[config.mk]
export PLATFORM = ihp-sg13g2
export DESIGN_NAME = pifo_shift_queue
export DESIGN_NICKNAME = d
export VERILOG_FILES = /design/src/rtl/pifo_shift_queue.sv
export SDC_FILE = /design/constraint.sdc
export NUM_CORES = 2
export LEC_CHECK = 0
export BUFFER_PORTS_ARGS = -buffer_cell sg13g2_buf_2
export CORE_ASPECT_RATIO = 1.1
export CORE_UTILIZATION = 57
export CTS_CLUSTER_DIAMETER = 200
export DETAILED_ROUTE_END_ITERATION = 8
export GPL_TIMING_DRIVEN = 0
export PLACE_DENSITY = 0.74
export SLEW_MARGIN = 20
export SYNTH_ARGS = -nofsm -noshare
export SYNTH_HDL_FRONTEND = slang
export SYNTH_SLANG_ARGS = --single-unit
[constraint.sdc]
create_clock -name clk -period 3.7 [get_ports clk]
set_input_delay 0.185 -clock clk [delete_from_list [all_inputs] [get_ports clk]]
set_output_delay 0.185 -clock clk [all_outputs]
set_load 0.1 [all_outputs]
[src/rtl/pifo_shift_queue.sv]
// Sorted shift-register PIFO: head holds the minimum rank, ties leave in arrival order.
// Define PIFO_EVICT_EN to accept pushes when full and evict the worst entry.
module pifo_shift_queue #(
  parameter  int DEPTH  = 16,
  parameter  int RANK_W = 16,
  parameter  int DATA_W = 32,
  localparam int CNT_W  = $clog2(DEPTH + 1)
) (
  input  logic              clk,
  input  logic              rst,
  input  logic              push_valid,
  output logic              push_ready,
  input  logic [RANK_W-1:0] push_rank,
  input  logic [DATA_W-1:0] push_data,
  output logic              pop_valid,
  input  logic              pop_ready,
  output logic [RANK_W-1:0] pop_rank,
  output logic [DATA_W-1:0] pop_data,
  output logic [CNT_W-1:0]  count,
  output logic              full,
  output logic              empty,
  output logic              evict_valid,
  output logic [DATA_W-1:0] evict_data
);

  logic [RANK_W-1:0] rank_q [DEPTH];
  logic [DATA_W-1:0] data_q [DEPTH];
  logic [DEPTH-1:0]  vld_q;
  logic [CNT_W-1:0]  cnt_q;

  logic [RANK_W-1:0] rank_d [DEPTH];
  logic [DATA_W-1:0] data_d [DEPTH];
  logic [DEPTH-1:0]  vld_d;
  logic [CNT_W-1:0]  cnt_d;

  logic             push_fire;
  logic             pop_fire;
  logic [CNT_W-1:0] ins;
  logic [CNT_W-1:0] pos;

  assign count     = cnt_q;
  assign full      = (cnt_q == CNT_W'(DEPTH));
  assign empty     = (cnt_q == '0);
  assign pop_valid = vld_q[0];
  assign pop_rank  = rank_q[0];
  assign pop_data  = data_q[0];

`ifdef PIFO_EVICT_EN
  assign push_ready = 1'b1;
`else
  assign push_ready = !full | pop_ready;
`endif

  assign push_fire = push_valid & push_ready;
  assign pop_fire  = pop_valid & pop_ready;

  // Equal ranks count as "ahead", so a newcomer lands behind them.
  always_comb begin
    ins = '0;
    for (int i = 0; i < DEPTH; i++) begin
      if (vld_q[i] && (rank_q[i] <= push_rank))
        ins = ins + CNT_W'(1);
    end
  end

  assign pos = (ins == '0) ? '0 : ins - CNT_W'(1);

`ifdef PIFO_EVICT_EN
  logic              evict_d;
  logic [DATA_W-1:0] evict_data_d;
  logic              evict_q;
  logic [DATA_W-1:0] evict_data_q;
`endif

  always_comb begin
    rank_d = rank_q;
    data_d = data_q;
    vld_d  = vld_q;
    cnt_d  = cnt_q;
`ifdef PIFO_EVICT_EN
    evict_d      = 1'b0;
    evict_data_d = '0;
`endif
    if (push_fire && pop_fire) begin
      for (int i = 0; i < DEPTH - 1; i++) begin
        if (CNT_W'(i) < pos) begin
          rank_d[i] = rank_q[i+1];
          data_d[i] = data_q[i+1];
        end
      end
      for (int i = 0; i < DEPTH; i++) begin
        if (CNT_W'(i) == pos) begin
          rank_d[i] = push_rank;
          data_d[i] = push_data;
          vld_d[i]  = 1'b1;
        end
      end
    end else if (pop_fire) begin
      for (int i = 0; i < DEPTH - 1; i++) begin
        rank_d[i] = rank_q[i+1];
        data_d[i] = data_q[i+1];
        vld_d[i]  = vld_q[i+1];
      end
      rank_d[DEPTH-1] = '0;
      data_d[DEPTH-1] = '0;
      vld_d[DEPTH-1]  = 1'b0;
      cnt_d = cnt_q - CNT_W'(1);
    end else if (push_fire) begin
`ifdef PIFO_EVICT_EN
      if (full && (ins == CNT_W'(DEPTH))) begin
        evict_d      = 1'b1;
        evict_data_d = push_data;
      end else begin
        if (full) begin
          evict_d      = 1'b1;
          evict_data_d = data_q[DEPTH-1];
        end else begin
          cnt_d = cnt_q + CNT_W'(1);
        end
`else
      begin
        cnt_d = cnt_q + CNT_W'(1);
`endif
        for (int i = 1; i < DEPTH; i++) begin
          if (CNT_W'(i) > ins) begin
            rank_d[i] = rank_q[i-1];
            data_d[i] = data_q[i-1];
            vld_d[i]  = vld_q[i-1];
          end
        end
        for (int i = 0; i < DEPTH; i++) begin
          if (CNT_W'(i) == ins) begin
            rank_d[i] = push_rank;
            data_d[i] = push_data;
            vld_d[i]  = 1'b1;
          end
        end
      end
    end
  end

  always_ff @(posedge clk) begin
    if (rst) begin
      vld_q <= '0;
      cnt_q <= '0;
      for (int i = 0; i < DEPTH; i++) begin
        rank_q[i] <= '0;
        data_q[i] <= '0;
      end
    end else begin
      vld_q  <= vld_d;
      cnt_q  <= cnt_d;
      rank_q <= rank_d;
      data_q <= data_d;
    end
  end

`ifdef PIFO_EVICT_EN
  always_ff @(posedge clk) begin
    if (rst) begin
      evict_q      <= 1'b0;
      evict_data_q <= '0;
    end else begin
      evict_q      <= evict_d;
      evict_data_q <= evict_data_d;
    end
  end

  assign evict_valid = evict_q;
  assign evict_data  = evict_data_q;
`else
  assign evict_valid = 1'b0;
  assign evict_data  = '0;
`endif

endmodule

==> results.toml <==
[power_and_ir_drop]
seqPwrFrac_pct = 26.3
p_per_area_nw_per_um2 = 403.6
swShare_pct = 38.85
combPwrFrac_pct = 60.0
ir_worst_vdd_mv = 25.17
p_switching_w = 0.02276
internal_power_w = 0.03583
p_clk_share_pct = 13.6
total_leakage_power_nw = 4181

[critical_path]
critPathCaptureType = "flip-flop"
cp.arrival_ns = 5.39
cp_slowest_stage_delay_ns = 0.35
cp_slowest_cell = "nor4_2"
cp_top_family = "buffers and inverters"
crit_required_ns = 3.93
critPathKind = "in2reg"
critPathBufInv = 20
startpoint_type = "primary input"
crit_path_max_fanout = 8

[flow_run]
drv_cap = 0

[timing]
finalSetupViolations = 786
finalSetupTns_ns = -935.90
fmaxAchievable_mhz = 193.6
fin_worst_skew_ns = 0.02360
fin_crit_sh_pct = 139.6
hold_viol = 0
maxSlewViolCount = 0
worst_pin_slew_ns = 0.7907
min_period_ns = 5.165
hold-worst-slack_ns = 0.1905
drv_fanout = 2
setup_slack_ns = -1.465
slew_headroom_pct = 68.47
rsz0062_at_grt = "yes"

[die]
n_tap_cell = 0
ioPinCount = 142
die_h_um = 495.4
die-area_um2 = 224700
rows = 121
dieWidth_um = 453.6
core_area_um2 = 191200
start_util_pct = 57.45

[route]
drtAntennaViolNets = 0
drt_first_pass_iters = 9
drt_iter0_drc = 11830
vias_per_cell = 7.635
drt-total-wl_mm = 460.1
drcViolationCount = 0
num_vias = 78380
drt-wirelength-per-cell_um = 44.82

[clocking]
cts-root-buf = "buf_16"
h-tree-depth = 4
insertion_delay_ns = 0.38
cts.clk_slew.worst_paths_ns = 0.03
cts_max_path_buffers = 3
ctsHoldBuffers = 0
cts_sinks = 789
cts_tree = "built"
cts-buffers-inserted = 116

[cells_and_area]
final_nets = 10300
final_common_cell = "buf_1"
fin_cells = 10270
drive_above_1_share_pct = 16.82
final_cell_mix = "buf_1, tiehi, dfrbpq_1, o21ai_1, nand2_1"
nFillCells = 8013
syn_to_final_growth_pct = 32.18

[yosys]
synthFlopType = "dfrbpq_1"
synth_area_leader_cell = "dfrbpq_1"
synth_area_um2 = 109900
netlist.area_leader.share_pct = 35.19
yosys_warnings = 1
synthCells = 8099
yosys-top-cells-area = "dfrbpq_1, o21ai_1, nand2_1"
syn_avg_cell_area_um2 = 13.56
yosysSeqAreaShare_pct = 35.19
ys_types = 41
yosys_register_bits = 789

[global_routing]
grt_overflow_total = 0
gr-usage-all-layers_pct = 24.51
antenna_found_initial = 2
grt_max_degree = 17
grt_pass1_wl_mm = 604.7
grt_pass1_vias = 68220

[place]
io_buffers = 57
dp.final_hpwl_mm = 349.0
dp_slack_ns = -2.948
place_inst = 9725
place_congestion = 0.6376

[hold_path]
hold_path_class = "in2reg"

[run_status]
status = "finished, violations left"
violations = "max-fanout violations, negative setup slack"
final timing paths:
check,startpoint,endpoint,slack [ns],cells after the start
setup reg to reg,rank_q[94]$_SDFFE_PP0P_,data_q[415]$_SDFFE_PP0P_,-1.32,34
setup / recovery,push_rank[14],data_q[415]$_SDFFE_PP0P_,-1.47,38
hold reg to reg,data_q[145]$_SDFFE_PP0P_,data_q[145]$_SDFFE_PP0P_,0.31,2
hold / removal,push_rank[0],rank_q[16]$_SDFFE_PP0P_,0.19,4
Yosys cell counts (147+ instances only):
| cell | n |
|---|---|
| dfrbpq_1 | 789 |
| o21ai_1 | 775 |
| nand2_1 | 735 |
| buf_1 | 625 |
| a21oi_1 | 578 |
| nor2_1 | 564 |
| inv_1 | 404 |
| a22oi_1 | 393 |
| nand2b_1 | 379 |
| nand3_1 | 340 |
| a221oi_1 | 310 |
| buf_2 | 292 |
| nand4_1 | 230 |
| nor3_1 | 221 |
| buf_4 | 200 |
| nor4_1 | 147 |
sequential cells by signal (all words and copies together) (netlist names):
signal / cells
data_q: 480
pop_rank: 16
count: 5
vld_q: 16
rank_q: 240
pop_data: 32
worst reg2reg max path: cells and delay by family (launching register included):
kind,cells,stage delay [ns]
compound gates,5,0.76
xor+xnor,4,0.58
buf+inv,16,2.02
flops,1,0.17
simple gates,9,1.36
cell type report:
type                       instances  area [um2]  share of cell area [%]
timing repair buffer            1282       19180                   13.21
antenna                            3       16.33                 0.01125
buffer                          1180       16050                   11.05
multi-input combinational       5652       57210                   39.40
tie                              822        5966                   4.109
inverter                         408        2239                   1.542
clock buffer                     130        5875                   4.046
sequential                       789       38670                   26.63
timing repair:
action | in CTS | in global routing
setup buffers | 390 | 108
endpoints found under the setup margin | 784 | 785
pin swaps | 510 | 221
gates resized for setup | 1532 | 383
metrics by stage:
step,instance area (um2),util (%),power [W]
finish,145200,75.93,0.05860
global route,145200,75.93,0.05980
CTS,141800,74.14,0.05415
detailed placement,122000,63.78,0.03911
global placement,116500,60.94,0.03671
floorplan,116000,-,0.03088
cell families (layout without fill, tap and decap cells):
kind of cell,Yosys count,in the layout,synth area share [%]
AND/OR/NAND/NOR,3241,3241,26.60
AO/OA/AOI/OAI,2147,2147,20.22
buffers and inverters,1656,3000,14.07
flip-flops,789,789,35.19
XOR/XNOR,137,137,1.810
multiplexers,127,127,2.101
other,2,825,0.01322
per-layer routing:
metal / part of all wire (%) / GRT usage, % / wire, um / up-vias
Metal5: 3.1 / 0.7683 / 14200 / -
Metal4: 21 / 10.74 / 98690 / 1639
Metal3: 39 / 36.52 / 177300 / 8716
Metal2: 37 / 52.26 / 169900 / 35720
Metal1: - / - / - / 32310
power by group through the flow:
stage / logic [W] / clock network (W) / registers, W
6_report: 0.0352 / 0.00799 / 0.0154
5_1_grt: 0.0361 / 0.00818 / 0.0155
4_1_cts: 0.0310 / 0.00782 / 0.0153
3_5_place_dp: 0.0237 / 0 / 0.0154
3_3_place_gp: 0.0214 / 0 / 0.0154
2_1_floorplan: 0.0158 / 0 / 0.0151
No activity file was read; power rests on OpenSTA's default activity.
